===== src/rtl/mem_access_stage.sv =====
// Memory-access stage: req/ack data-memory bus, write-back pulse, timeout abort.
// Define MEM_SUBWORD_EN for byte/halfword loads and stores decoded from funct3.
module mem_access_stage #(
    parameter int TIMEOUT_CYCLES = 16,
    parameter int ADDR_W         = 32
) (
    input  logic              clk,
    input  logic              rst,
    input  logic              valid_i,
    output logic              ready_o,
    input  logic [31:0]       alu_out_i,
    input  logic [31:0]       store_data_i,
    input  logic              mem_read_i,
    input  logic              mem_write_i,
    input  logic [2:0]        funct3_i,
    output logic              dmem_req_o,
    output logic              dmem_we_o,
    output logic [ADDR_W-1:0] dmem_addr_o,
    output logic [31:0]       dmem_wdata_o,
    output logic [3:0]        dmem_be_o,
    input  logic              dmem_ack_i,
    input  logic [31:0]       dmem_rdata_i,
    output logic              valid_o,
    output logic [31:0]       wb_data_o,
    output logic              err_o
);
    typedef enum logic [1:0] {IDLE, REQ, RESP} state_t;
    state_t state, state_n;

    logic [7:0]        cnt;
    logic [ADDR_W-1:0] addr_q;
    logic [31:0]       wdata_q;
    logic [31:0]       wb_q;
    logic [3:0]        be_q;
    logic              we_q;
    logic              err_q;

    logic              is_mem;
    logic              fault;
    logic              timeout;
    logic [3:0]        be_c;
    logic [31:0]       wdata_c;
    logic [31:0]       ld_data;

    assign is_mem  = mem_read_i | mem_write_i;
    assign timeout = cnt == 8'(TIMEOUT_CYCLES - 1);

`ifdef MEM_SUBWORD_EN
    logic [1:0]  off_q;
    logic [2:0]  f3_q;
    logic        bad;
    logic        mis;
    logic [31:0] sh;

    always_comb begin
        bad     = 1'b0;
        mis     = 1'b0;
        be_c    = 4'b1111;
        wdata_c = store_data_i;
        unique case (funct3_i[1:0])
            2'b00: begin
                be_c    = 4'b0001 << alu_out_i[1:0];
                wdata_c = {4{store_data_i[7:0]}};
            end
            2'b01: begin
                mis     = alu_out_i[0];
                be_c    = alu_out_i[1] ? 4'b1100 : 4'b0011;
                wdata_c = {2{store_data_i[15:0]}};
            end
            2'b10:   mis = alu_out_i[1:0] != 2'b00;
            default: bad = 1'b1;
        endcase
        // Unsigned variants exist only for loads, and only below word size.
        if (funct3_i[2] && (!mem_read_i || funct3_i[1]))
            bad = 1'b1;
    end

    assign fault = is_mem & (bad | mis);

    always_comb begin
        sh = dmem_rdata_i >> {off_q, 3'b000};
        unique case (f3_q)
            3'b000:  ld_data = {{24{sh[7]}}, sh[7:0]};
            3'b001:  ld_data = {{16{sh[15]}}, sh[15:0]};
            3'b100:  ld_data = {24'b0, sh[7:0]};
            3'b101:  ld_data = {16'b0, sh[15:0]};
            default: ld_data = sh;
        endcase
    end
`else
    logic unused_f3;

    assign unused_f3 = ^funct3_i;
    assign fault     = is_mem & (alu_out_i[1:0] != 2'b00);
    assign be_c      = 4'b1111;
    assign wdata_c   = store_data_i;
    assign ld_data   = dmem_rdata_i;
`endif

    always_ff @(posedge clk) begin
        if (!rst) state <= IDLE;
        else      state <= state_n;
    end

    always_comb begin
        state_n    = state;
        ready_o    = 1'b0;
        valid_o    = 1'b0;
        dmem_req_o = 1'b0;
        unique case (state)
            IDLE: begin
                ready_o = 1'b1;
                if (valid_i)
                    state_n = (is_mem && !fault) ? REQ : RESP;
            end
            REQ: begin
                dmem_req_o = 1'b1;
                if (dmem_ack_i || timeout)
                    state_n = RESP;
            end
            RESP: begin
                valid_o = 1'b1;
                state_n = IDLE;
            end
            default: state_n = IDLE;
        endcase
    end

    always_ff @(posedge clk) begin
        if (!rst) begin
            cnt     <= '0;
            addr_q  <= '0;
            wdata_q <= '0;
            be_q    <= '0;
            we_q    <= 1'b0;
            wb_q    <= '0;
            err_q   <= 1'b0;
`ifdef MEM_SUBWORD_EN
            off_q   <= '0;
            f3_q    <= '0;
`endif
        end else begin
            unique case (1'b1)
                state == IDLE && valid_i: begin
                    cnt <= '0;
                    if (!is_mem) begin
                        wb_q  <= alu_out_i;
                        err_q <= 1'b0;
                    end else if (fault) begin
                        wb_q  <= '0;
                        err_q <= 1'b1;
                    end else begin
                        addr_q  <= {alu_out_i[ADDR_W-1:2], 2'b00};
                        wdata_q <= wdata_c;
                        be_q    <= be_c;
                        // Read+write together is treated as a load.
                        we_q    <= mem_write_i & ~mem_read_i;
`ifdef MEM_SUBWORD_EN
                        off_q   <= alu_out_i[1:0];
                        f3_q    <= funct3_i;
`endif
                    end
                end
                state == REQ: begin
                    cnt <= cnt + 8'd1;
                    if (dmem_ack_i) begin
                        wb_q  <= we_q ? '0 : ld_data;
                        err_q <= 1'b0;
                    end else if (timeout) begin
                        wb_q  <= '0;
                        err_q <= 1'b1;
                    end
                end
                default: ;
            endcase
        end
    end

    assign dmem_we_o    = dmem_req_o & we_q;
    assign dmem_be_o    = dmem_req_o ? be_q : 4'b0000;
    assign dmem_addr_o  = addr_q;
    assign dmem_wdata_o = wdata_q;
    assign wb_data_o    = wb_q;
    assign err_o        = err_q;

endmodule


===== config.mk =====
export PLATFORM = ihp-sg13g2
export DESIGN_NAME = mem_access_stage
export DESIGN_NICKNAME = d
export VERILOG_FILES = /design/src/rtl/mem_access_stage.sv
export SDC_FILE = /design/constraint.sdc
export NUM_CORES = 1
export LEC_CHECK = 0
export BUFFER_PORTS_ARGS = -buffer_cell sg13g2_buf_2
export CORE_ASPECT_RATIO = 0.5
export CORE_MARGIN = 20
export CORE_UTILIZATION = 43
export CTS_CLUSTER_DIAMETER = 120
export CTS_CLUSTER_SIZE = 5
export DETAILED_ROUTE_END_ITERATION = 10
export GPL_TIMING_DRIVEN = 0
export PLACE_DENSITY = 0.77
export RECOVER_POWER = 25
export SLEW_MARGIN = 20
export SYNTH_ARGS = -nofsm -noshare
export SYNTH_HDL_FRONTEND = slang
export SYNTH_SLANG_ARGS = --single-unit

===== constraint.sdc =====
create_clock -name clk -period 1.2 [get_ports clk]
set_input_delay 0.12 -clock clk [delete_from_list [all_inputs] [get_ports clk]]
set_output_delay 0.12 -clock clk [all_outputs]
set_load 0.02 [all_outputs]

### Word level (Yosys, flattened, before mapping)

Cells that the tools add are included.

| storage, ports and cells | value |
|---|---|
| flip-flop bits (word level) | 107 |
| latch bits | 0 |
| memory bits (writable) | 0 |
| bits in read-only memories | 0 |
| bits of input ports | 105 |
| output and inout port bits | 105 |
| word-level logic and storage cells | 52 |
| memories | 0 |

| operators by class | value |
|---|---|
| $add $sub $neg | 1 |
| multiply operators | 0 |
| divide/modulo/power cells | 0 |
| $lt $le $gt $ge | 0 |
| equality and inequality tests | 7 |
| shift operators | 0 |
| mux-type cells | 20 |
| bitwise logic cells | 6 |
| reductions and logical operators | 10 |

Operators with widths:

| operator | count |
|---|---|
| 2-to-1 mux 32 bit | 5 |
| case mux 32 bit (2 select lines) | 1 |
| case mux 8 bit (2 select lines) | 1 |
| adder 8 x 1 -> 8 bit, second input constant | 1 |
| equality test 8 x 4 -> 1 bit, second input constant | 1 |
| 2-to-1 mux 1 bit | 7 |
| 2-to-1 mux 2 bit | 3 |
| inequality test 3 bit, second input constant | 2 |
| AND reduction 3 bit | 2 |
| 2-to-1 mux 4 bit | 1 |
| inequality test 2 bit, second input constant | 2 |
| case mux 2 bit (2 select lines) | 1 |
| nonzero test 2 bit | 2 |
| AND 1 bit | 3 |
| equality test 2 x 1 -> 1 bit, second input constant | 1 |
| equality test 2 bit, second input constant | 1 |
| logical AND 1 bit | 2 |
| logical NOT 2 bit | 1 |
| inverter 1 bit | 2 |
| case mux 1 bit (2 select lines) | 1 |
| AND reduction 2 bit | 1 |
| logical NOT 1 bit | 1 |
| logical OR 1 bit | 1 |
| OR 1 bit | 1 |

### Depth between registers and ports, before layout

Gate-level depths: netlist of the first run.

| logic depth | value |
|---|---|
| depth after elaboration | 7 |
| depth in mapped cells | 9 |
| depth with buffers taken out | 5 |

### Least setup slack after synthesis of the first run

Ideal clock, no wire load.

| timing path | value |
|---|---|
| path kind | register -> register |
| from | reg cnt[1] |
| to | reg wb_q[12], in the netlist wb_data_o[12] |
| library setup time | 0.122 ns |
| arrival | 1.040 ns |
| required time | 1.078 ns |
| setup slack | 0.038 ns |
| cell stages (with the launch flop) | 8 |
| clock period less this slack | 1.162 ns |
| cells stage by stage | dfrbpq_1 and4_1 buf_8 nand2_2 a221oi_1 buf_8 buf_16 mux2_1 |

| between the ends | value |
|---|---|
| longest elaborated chain between the ends | 3 |

RTL lines:

| item | RTL line | source |
|---|---|---|
| from (decl) | 30 | `logic [7:0] cnt;` |
| from (signal assigned) | 165 | `cnt <= cnt + 8'd1;` |
| equality test 8 x 4 -> 1 bit | 46 | `assign timeout = cnt == 8'(TIMEOUT_CYCLES - 1);` |
| inequality test 3 bit (no line) | n/a |  |
| AND reduction 3 bit (no line) | n/a |  |
| to (signal assigned) | 147 | `wb_q <= alu_out_i;` |
| to (signal assigned) | 167 | `wb_q <= we_q ? '0 : ld_data;` |
| to (decl) | 33 | `logic [31:0] wb_q;` |

Every way passes these cells.
A chain may end at the register's enable or synchronous reset.

### Worst setup path after layout of the first run

| timing path | value |
|---|---|
| from | reg state[1] |
| to | reg wb_q[20], in the netlist wb_data_o[20] |

| between the ends | value |
|---|---|
| longest elaborated chain between the ends | 4 |

RTL lines:

| item | RTL line | source |
|---|---|---|
| from (decl) | 28 | `state_t state, state_n;` |
| from (signal assigned) | 102 | `else state <= state_n;` |
| logical NOT 2 bit | 144 | `state == IDLE && valid_i: begin` |
| logical AND 1 bit | 144 |  |
| inequality test 3 bit (no line) or nonzero test 2 bit (tied branches) | n/a |  |
| AND reduction 3 bit (no line) | n/a |  |

Parallel ways exist; a longest one is shown, timed or not.

==> results of run 1 <==
-- logic make-up (layout without fill, tap and decap cells) --
logic type	Yosys count	in the layout	synth area share [%]
xor+xnor	1	1	0.1431
buf+inv	57	358	8.084
mux	99	99	17.71
simple gates	198	198	17.90
flops	107	107	51.67
compound gates	48	48	4.346
other cells	2	109	0.1431
-- synth_stat cells --
cell / n
tielo: 1
buf_1: 32
nor2b_1: 1
and2_2: 1
nand4_1: 4
nor2_1: 11
or2_1: 2
inv_4: 1
nand3_1: 67
tiehi: 1
buf_16: 9
buf_4: 2
inv_1: 5
nand2_1: 5
o21ai_1: 7
inv_2: 2
dfrbpq_1: 107
nor2_2: 2
mux2_1: 99
a221oi_1: 1
nand3b_1: 1
xor2_1: 1
buf_2: 3
or2_2: 1
nor4_2: 1
nand2_2: 1
a21oi_1: 40
nand2b_2: 1
and4_1: 2
buf_8: 3
nor3_1: 1
and2_1: 97
-- worst max path at each step --
stage / end / slack (ps) / depth (start not counted)
finish: wb_data_o[20] / -120 / 10
detailed placement: dmem_addr_o[7] / -850 / 11
global placement: wb_data_o[11] / -40 / 7
global route: dmem_addr_o[20] / -230 / 11
floorplan: wb_data_o[12] / 40 / 7
CTS: dmem_addr_o[7] / -180 / 11
-- per-stage QoR --
stage / cells / cell area [µm²] / hold WS (ps) / TNS (ps) / utilization, %
floorplan: 619 / 10920 / 240.2 / 0 / -
global placement: 822 / 12760 / 288.0 / -1696 / 55.58
detailed placement: 860 / 13040 / 302.3 / -49930 / 56.78
CTS: 910 / 15060 / 14.29 / -10180 / 65.59
global route: 920 / 15200 / 29.30 / -16760 / 66.17
finish: 920 / 15200 / 50.00 / -8164 / 66.17
-- report_power, final --
group	internal, mW	total [mW]	switching [mW]
clock network	2.01	3.06	1.05
registers	4.95	4.98	0.0297
logic	0.554	1.00	0.450
total	7.51	9.05	1.53
-- flip-flops by register name (all words and copies together), names as in the netlist --
name / flops
dmem_wdata_o: 32
we_q: 1
state: 2
wb_data_o: 32
cnt: 8
err_o: 1
dmem_addr_o: 30
be_q: 1
-- final cells by class --
| class | instances | area (µm²) |
|---|---|---|
| multi-input cells | 346 | 4102 |
| clock inverters | 5 | 27.22 |
| flip-flops and latches | 107 | 5255 |
| repair buffers | 281 | 3337 |
| plain buffers | 47 | 863.7 |
| tie cells | 109 | 791.1 |
| clock buffers | 17 | 749.3 |
| inverters | 8 | 70.76 |
| fillers | 1036 | 7767 |
-- worst max-delay path, stage by stage, from the launching register on --
cell,delay [ps]
dfrbpq_2,180
or2_1,90
buf_8,80
buf_1,80
buf_8,80
nor2_2,40
a221oi_1,180
buf_8,160
buf_16,80
buf_16,70
mux2_1,160
-- per-layer routing --
layer | share of wire (%) | up-vias
Metal2 | 58 | 2303
Metal1 | - | 2540
Metal5 | 0.32 | -
Metal3 | 36 | 203
Metal4 | 5.4 | 11
-- timing repair --
action                                  CTS  global route
gates resized for setup                 119            22
setup buffers                            28            16
endpoints found under the hold margin     1             0
pin swaps                                12             9
hold buffers                              1             0
gates cloned                              0             0
endpoints found under the setup margin  103           106
==> key figures, run 1 <==
Worst setup path
  • R2r endpoint: wb_data_o[20]
  • Reg2Reg Depth: 10
  • Worst EP arrival: 1500 ps
  • R2R Setup Slk: -120 ps
  • Setup crit end kind: flop
  • Critical R2R Launch: state[1]
  • Crit path from: state[1]
  • CP Max Fanout: 8
  • Worst Setup Start Kind: flop
  • Req. time, crit path: 1380 ps
  • Critical path class: flop to flop

Power
  • PnR Total Power: 9.048 mW
  • Pwr dens: about 600 nW/µm²
  • VDD IR max: about 0.01 V
  • Static leakage: 631.6 nW

Die
  • # Taps: 0
  • Die Span X: 257.2 µm
  • Initial Util: 44.18%
  • Chip height: 148.6 µm
  • I/O Pins: 210
  • Total core area: 22960 µm²
  • Die area: about 38000 µm²
  • FP Rows: 28

STA
  • Hold Vio Cnt, Final: 0
  • Max-slew violations: 0
  • Pins over their fanout limit: 1
  • Worst Max-Slew Pin Slew: approximately 260 ps
  • Worst clock skew: roughly 5.5 ps
  • Period minus WS final: between 1000 and 1500 ps
  • Tcrit/Tclk final: 110.2%
  • Worst Setup Slack, final: -122.9 ps
  • Max Freq: 755.9 MHz
  • Worst slew margin: 89.46%
  • Final setup violation count: 99
  • Unrepaired setup endpoints after global routing: yes

Finish
  • Most frequent cells in the layout: 183 x buf_2, 107 x tiehi, 100 x dfrbpq_1, 99 x mux2_1, 97 x and2_1
  • Area added between synthesis and finish: 49.79%
  • Layout cell share with drive strength beyond 1: 29.67%
  • N_diodes: 0
  • Nets: 1022
  • Commonest non-fill, non-tap cell in the layout: buf_2

GRT
  • GRT Overall Usage: under 10%
  • First-pass GRT wire length: 40690 µm
  • Initial antenna violation count: 0
  • Metal3 GRT Util: 12.91%
  • Grt Metal2 use: 26.81%
  • Vias in the first global route: roughly 5200
  • GRT Metal4 Usage: less than 1%
  • Gr ovfl total: 0
  • Pin count of the biggest net entering global routing: 17
  • Gr busiest metal: Metal2

Clock network
  • Largest buffer count on any clock path: 2
  • Inserted Clock Buffers: 17
  • Clk Latency, worst-skew pair: 300 ps
  • H-tree depth: 4
  • CTS root buf: buf_8
  • CTS tree: built
  • Clock transition at path regs: 30 ps
  • Clk sinks: 107

Synthesis
  • Yosys reg bits: 107
  • Netlist Area Pre-Place: 10140 µm²
  • Synth Warn #: 1
  • Netlist cell types: 32
  • Share of the synthesized area in the top cell type: a little over 50%
  • Top post-synthesis cells by area: dfrbpq_1 52%, mux2_1 18%, and2_1 8.7%, nand3_1 6.0%, buf_16 4.0%
  • Syn Area/Cell: 19.81 µm²
  • Synth Instances: roughly 510
  • Proportion of synthesized chip area in sequential cells: 51.67%
  • Cell taking the most area after synthesis: dfrbpq_1

Drt
  • Metal3 wire length: 10330 µm
  • Drt drc: 0
  • Metal4 routed WL: 1518 µm
  • DRT Metal2 WL: about 16000 µm
  • Drt wl/cell: 30.78 µm
  • ANT nets after route: 0
  • TritonRoute pass-1 iters: 5
  • 1st-iter DRT viols: 408
  • Total wire length: 28320 µm
  • Vias after detailed routing: a little over 5000
  • Vias/cell: 5.497

Placement
  • Port bufs: 203
  • Post-detail-place hpwl: 21170 µm
  • RePlAce Congestion: 0.4997
  • Post-Place Worst Slack: -845.0 ps

Hold path
  • Hold depth: 4
  • Hold Path End: we_q
  • Hold path startpoint: mem_read_i
  • Hold Path Class: input pin to flop

Status
  • Outcome: finished with violations
  • Failing checks: max-fanout violations, negative setup slack

Run
  • Max Cap Violations: 0
Note: power is estimated with default switching activity, not from simulation.
==> run 2: changes to the inputs <==
--- a/config.mk
+++ b/config.mk
@@ -7,13 +7,12 @@
 export LEC_CHECK = 0
 export BUFFER_PORTS_ARGS = -buffer_cell sg13g2_buf_2
 export CORE_ASPECT_RATIO = 0.5
-export CORE_MARGIN = 20
-export CORE_UTILIZATION = 43
+export CORE_UTILIZATION = 40
 export CTS_CLUSTER_DIAMETER = 120
 export CTS_CLUSTER_SIZE = 5
 export DETAILED_ROUTE_END_ITERATION = 10
 export GPL_TIMING_DRIVEN = 0
-export PLACE_DENSITY = 0.77
+export PLACE_DENSITY = 0.72
 export RECOVER_POWER = 25
 export SLEW_MARGIN = 20
 export SYNTH_ARGS = -nofsm -noshare
==> key figures, run 2 (same netlist as run 1, synthesis figures left out) <==
STA
  • Unrepaired setup endpoints after global routing: yes
  • Tcrit/Tclk final: 118.8% (+8.5 points)
  • Hold Vio Cnt, Final: 0 (unchanged)
  • Pins over their fanout limit: 1 (unchanged)
  • Final setup violation count: 107 (+8.1%)
  • Worst slew margin: 88.09% (-1.4 points)
  • Worst clock skew: 12.38 ps (+6.837 ps)
  • Period minus WS final: 1425 ps (+102.4 ps)
  • Worst Max-Slew Pin Slew: 298.7 ps (+34.44 ps)
  • Max Freq: 701.6 MHz (-7.2%)
  • Max-slew violations: 0 (unchanged)
  • Worst Setup Slack, final: -225.4 ps (-102.4 ps)

Drt
  • Total wire length: 26630 µm (-5.9%)
  • Vias after detailed routing: 4874 (-3.6%)
  • Drt wl/cell: 28.82 µm (-6.3%)
  • TritonRoute pass-1 iters: 4 (-1)
  • ANT nets after route: 0 (unchanged)
  • 1st-iter DRT viols: 251 (-38%)
  • Vias/cell: 5.275 (-4.0%)
  • Drt drc: 0 (unchanged)

Die
  • Die Span X: 260.2 µm (+1.2%)
  • Chip height: 147.6 µm (-0.68%)
  • I/O Pins: 210 (unchanged)
  • Die area: 38410 µm² (+0.48%)
  • # Taps: 0 (unchanged)
  • Initial Util: 41.20% (-3.0 points)
  • FP Rows: 29 (+3.6%)
  • Total core area: 24630 µm² (+7.2%)

Power
  • Static leakage: 725.1 nW (+15%)
  • Pwr dens: 594.2 nW/µm² (-0.20%)
  • VDD IR max: 0.007564 V (-23%)

Clock network
  • Clock transition at path regs: 30 ps (about the same)
  • CTS tree: built
  • CTS root buf: buf_8
  • Inserted Clock Buffers: 17 (unchanged)
  • H-tree depth: 4 (unchanged)
  • Clk sinks: 107 (unchanged)
  • Clk Latency, worst-skew pair: 300 ps (about the same)
  • Largest buffer count on any clock path: 2 (unchanged)

GRT
  • First-pass GRT wire length: 38480 µm (-5.5%)
  • GRT Overall Usage: 8.915% (-0.72 points)
  • Pin count of the biggest net entering global routing: 17 (unchanged)
  • Initial antenna violation count: 0 (unchanged)
  • Gr ovfl total: 0 (unchanged)
  • Vias in the first global route: 5053 (-3.3%)

Worst setup path
  • Req. time, crit path: 1380 ps (about the same)
  • R2R Setup Slk: -230 ps (-100 ps)
  • Worst EP arrival: 1610 ps (+110 ps)
  • Setup crit end kind: flop
  • R2r endpoint: dmem_wdata_o[4]
  • Critical path class: flop to flop
  • Reg2Reg Depth: 11 (+1)
  • Worst Setup Start Kind: flop
  • Critical R2R Launch: state[1]
  • CP Max Fanout: 6 (-2)

Placement
  • RePlAce Congestion: 0.5089 (+1.8%)
  • Post-detail-place hpwl: 20720 µm (-2.1%)
  • Placed inst area: 13040 µm² (unchanged)
  • Port bufs: 203 (unchanged)

Run
  • Max Cap Violations: 0 (unchanged)

Hold path
  • Hold path startpoint: mem_write_i
  • Hold depth: 3 (-1)
  • Hold Path Class: input pin to flop
  • Hold Path End: we_q

Finish
  • Commonest non-fill, non-tap cell in the layout: buf_2
  • Nets: 1026 (+0.39%)
  • Final core occ: 61.55% (-4.6 points)
  • N_diodes: 0 (unchanged)
  • Layout cell share with drive strength beyond 1: 29.55% (-0.13 points)
  • Most frequent cells in the layout: 180 x buf_2, 107 x tiehi, 103 x buf_1, 102 x dfrbpq_1, 99 x mux2_1
  • Area added between synthesis and finish: 49.42%
  • Design area: 15160 µm² (-0.25%)

Status
  • Failing checks: max-fanout violations, negative setup slack
  • Outcome: finished with violations
[run 2: power breakdown]
part | switching [mW] | total (mW) | internal [mW]
Sequential | 0.0288 | 4.98 | 4.95
Combinational | 0.436 | 0.973 | 0.536
Clock | 1.04 | 3.05 | 2.01
[run 2: worst max path at each step]
stage,start,to,depth (start not counted)
floorplan,cnt[1],wb_data_o[12],7
global placement,state[0],dmem_addr_o[20],9
detailed placement,state[0],dmem_addr_o[20],11
CTS,state[0],dmem_addr_o[20],11
global route,state[1],dmem_addr_o[18],11
finish,state[1],dmem_wdata_o[4],11
[run 2: metal layers]
| metal | share of wire [%] | vias to the layer above | wire (µm) | global-route usage, % |
|---|---|---|---|---|
| Metal5 | 0.12 | - | 33 | 0 |
| Metal4 | 3.9 | 7 | 1051 | 0.2436 |
| Metal3 | 36 | 150 | 9551 | 11.88 |
| Metal2 | 60 | 2172 | 16000 | 25.29 |
| Metal1 | - | 2545 | - | - |
[run 2: critical path, cell delays in order, from the launching register on]
cell      delay, ps
dfrbpq_2        180
or2_1           120
buf_8            90
inv_8            20
nand4_1         170
buf_2           160
buf_16           80
buf_16           80
buf_1           100
buf_16           90
mux2_1          120
and2_1           80
[run 2: timing repair]
item                                    CTS  global route
setup buffers                            33            15
pin swaps                                 9             4
endpoints found under the setup margin  105           108
hold buffers                              0             0
gates resized for setup                 108            30
[run 2: final cells by class]
type | instances | area (µm²)
multi-input combinational | 346 | 4122
inverter | 8 | 70.76
fill | 1221 | 9468
clock buffer | 17 | 749.3
tie | 109 | 791.1
clock inverter | 5 | 27.22
sequential | 107 | 5251
timing repair buffer | 284 | 3251
buffer | 48 | 894.5
[run 2: stage by stage]
step	total power, mW	hold WS (ps)	worst slack, ps	instances	TNS (ps)
global placement	5.784	287.8	-111.9	822	-6488
CTS	9.034	39.61	-203.9	915	-12570
detailed placement	5.824	308.0	-827.1	860	-50750
floorplan	5.502	240.2	37.73	619	0
finish	9.007	72.58	-225.4	924	-17570
global route	9.274	31.57	-377.9	924	-27510
==> run 3: changes to the inputs <==
--- a/config.mk
+++ b/config.mk
@@ -7,12 +7,12 @@
 export LEC_CHECK = 0
 export BUFFER_PORTS_ARGS = -buffer_cell sg13g2_buf_2
 export CORE_ASPECT_RATIO = 0.5
-export CORE_UTILIZATION = 40
+export CORE_UTILIZATION = 39
 export CTS_CLUSTER_DIAMETER = 120
 export CTS_CLUSTER_SIZE = 5
 export DETAILED_ROUTE_END_ITERATION = 10
 export GPL_TIMING_DRIVEN = 0
-export PLACE_DENSITY = 0.72
+export PLACE_DENSITY = 0.71
 export RECOVER_POWER = 25
 export SLEW_MARGIN = 20
 export SYNTH_ARGS = -nofsm -noshare
==> key figures, run 3 (same netlist as run 1, synthesis figures left out) <==
Clock network
  • Clk Latency, worst-skew pair: 300 ps (about the same)
  • Largest buffer count on any clock path: 2 (unchanged)
  • Inserted Clock Buffers: 17 (unchanged)
  • CTS root buf: buf_8
  • H-tree depth: 4 (unchanged)
  • CTS tree: built
  • Clk sinks: 107 (unchanged)
  • Clock transition at path regs: 30 ps (about the same)
  • Cts hold-fix bufs: 0 (unchanged)

Placement
  • RePlAce Congestion: 0.5147 (+1.1%)
  • Port bufs: 203 (unchanged)
  • Placed inst area: 13040 µm² (unchanged)
  • Post-Place Worst Slack: -872.5 ps (-45.45 ps)
  • Post-detail-place hpwl: 20800 µm (+0.39%)
  • Dpl cells: 860 (unchanged)

Power
  • Pwr dens: 599.9 nW/µm² (+0.94%)
  • VDD IR max: 0.007752 V (+2.5%)
  • Static leakage: 745.8 nW (+2.9%)
  • PnR Total Power: 8.965 mW (-0.47%)

STA
  • Final Hold Slack: 50.99 ps (-21.59 ps)
  • Max-slew violations: 0 (unchanged)
  • Final setup violation count: 96 (-10%)
  • Worst clock skew: 3.588 ps (-8.795 ps)
  • Pins over their fanout limit: 1 (unchanged)
  • Unrepaired setup endpoints after global routing: yes
  • Max Freq: 719.9 MHz (+2.6%)
  • Period minus WS final: 1389 ps (-36.21 ps)
  • Tcrit/Tclk final: 115.8% (-3.0 points)
  • Worst Max-Slew Pin Slew: 285.8 ps (-12.87 ps)
  • Worst slew margin: 88.60% (+0.51 points)
  • Final TNS setup: -10260 ps (+7312 ps)
  • Worst Setup Slack, final: -189.1 ps (+36.21 ps)
  • Hold Vio Cnt, Final: 0 (unchanged)

Finish
  • Final core occ: 59.92% (-1.6 points)
  • Nets: 1018 (-0.78%)
  • Layout cell share with drive strength beyond 1: 29.26% (-0.29 points)
  • Area added between synthesis and finish: 47.33%
  • Commonest non-fill, non-tap cell in the layout: buf_2
  • Design area: 14950 µm² (-1.4%)
  • Final std cells w/o fill: 916 (-0.87%)
  • Fillers: 1300 (+6.5%)
  • N_diodes: 0 (unchanged)
  • Most frequent cells in the layout: 182 x buf_2, 107 x tiehi, 102 x dfrbpq_1, 99 x mux2_1, 97 x and2_1

Status
  • Outcome: finished with violations
  • Failing checks: max-fanout violations, negative setup slack

Worst setup path
  • Critical R2R Launch: state[1]
  • Worst Setup Start Kind: flop
  • Slowest CP cell: dfrbpq_1
  • Crit path to: dmem_be_o[2]
  • Critical Path Max Stage Delay: 170 ps (about the same)
  • Req. time, crit path: 1080 ps (-300 ps)
  • Reg2Reg Depth: 10 (-1)
  • CP Max Fanout: 5 (-1)
  • CP delay by family, top: buffers and inverters
  • Critical path class: flop to primary output
  • CP bufs+invs: 7 (unchanged)
  • R2r endpoint: wb_data_o[12]
  • Cell count along the critical path: 9 (-2)
  • Crit path from: state[1]
  • Setup crit end kind: primary output
  • R2R Setup Slk: -150 ps (+80 ps)
  • Worst EP arrival: 1270 ps (-340 ps)
  • Cells along the critical path: buf_1, nand2b_2, buf_8, buf_16, buf_16, buf_16, nor2_2, buf_2, buf_8
  • Most frequent CP cell: buf_16

GRT
  • Initial antenna violation count: 0 (unchanged)
  • Vias in the first global route: 5154 (+2.0%)
  • Pin count of the biggest net entering global routing: 17 (unchanged)
  • First-pass GRT wire length: 38260 µm (-0.56%)
  • GRT Overall Usage: 8.712% (-0.20 points)
  • Gr ovfl total: 0 (unchanged)

Drt
  • Vias/cell: 5.213 (-1.2%)
  • 1st-iter DRT viols: 261 (+4.0%)
  • Drt drc: 0 (unchanged)
  • Drt wl/cell: 28.48 µm (-1.2%)
  • Total wire length: 26080 µm (-2.1%)
  • TritonRoute pass-1 iters: 4 (unchanged)
  • ANT nets after route: 0 (unchanged)
  • Vias after detailed routing: 4775 (-2.0%)

Die
  • Total core area: 24940 µm² (+1.3%)
  • FP Rows: 29 (unchanged)
  • Die area: 39210 µm² (+2.1%)
  • Die Span X: 263.1 µm (+1.1%)
  • Initial Util: 40.67% (-0.52 points)
  • Chip height: 149.0 µm (+0.97%)
  • I/O Pins: 210 (unchanged)
  • # Taps: 0 (unchanged)

Hold path
  • Hold depth: 3 (unchanged)
  • Hold Path Class: input pin to flop

Run
  • Max Cap Violations: 0 (unchanged)
[run 3: cell count changes in the layout (fill, tap and decap cells not counted), moves of 2 or more]
cell,previous run,this run
buf_2,180,182
nor2_2,7,4
buf_4,0,2
buf_16,44,40
buf_1,103,95
nor2_1,6,9
[run 3: routing by layer]
layer | GRT usage (%) | wire [µm] | vias to the layer above
Metal1 | - | - | 2533
Metal2 | 24.08 | 15500 | 2097
Metal3 | 12.19 | 9678 | 135
Metal4 | 0.03413 | 826 | 10
Metal5 | 0 | 76 | -
[run 3: how the worst min path moves through the flow]
stage	start	to	slack, ps
floorplan	mem_write_i	we_q	240
global placement	be_q[0]	be_q[0]	290
detailed placement	be_q[0]	be_q[0]	290
CTS	mem_write_i	we_q	30
global route	mem_write_i	we_q	40
finish	mem_write_i	we_q	50
[run 3: tightest hold or removal path: cells and delay by family]
| family | cells | cell delay, ps |
|---|---|---|
| compound gates | 1 | 60 |
| buf+inv | 1 | 70 |
| simple gates | 1 | 60 |
[run 3: what timing repair did]
item | in CTS | in global routing
resized for setup | 91 | 22
pin swaps | 9 | 8
setup endpoints to repair | 105 | 105
setup buffers | 25 | 10
[run 3: area by class of cell]
| cell class | instances | area, µm² | share of cell area [%] |
|---|---|---|---|
| Buffer | 49 | 881.8 | 5.900 |
| Clock buffer | 17 | 749.3 | 5.014 |
| Clock inverter | 5 | 27.22 | 0.1821 |
| Inverter | 8 | 70.76 | 0.4735 |
| Multi-Input combinational cell | 346 | 4102 | 27.45 |
| Sequential cell | 107 | 5251 | 35.13 |
| Tie cell | 109 | 791.1 | 5.293 |
| Timing Repair Buffer | 275 | 3072 | 20.55 |
[run 3: report_power, final]
group	total [mW]	switching (mW)	internal, mW
registers	4.98	0.0285	4.95
clock network	3.05	1.05	2.01
logic	0.931	0.424	0.507
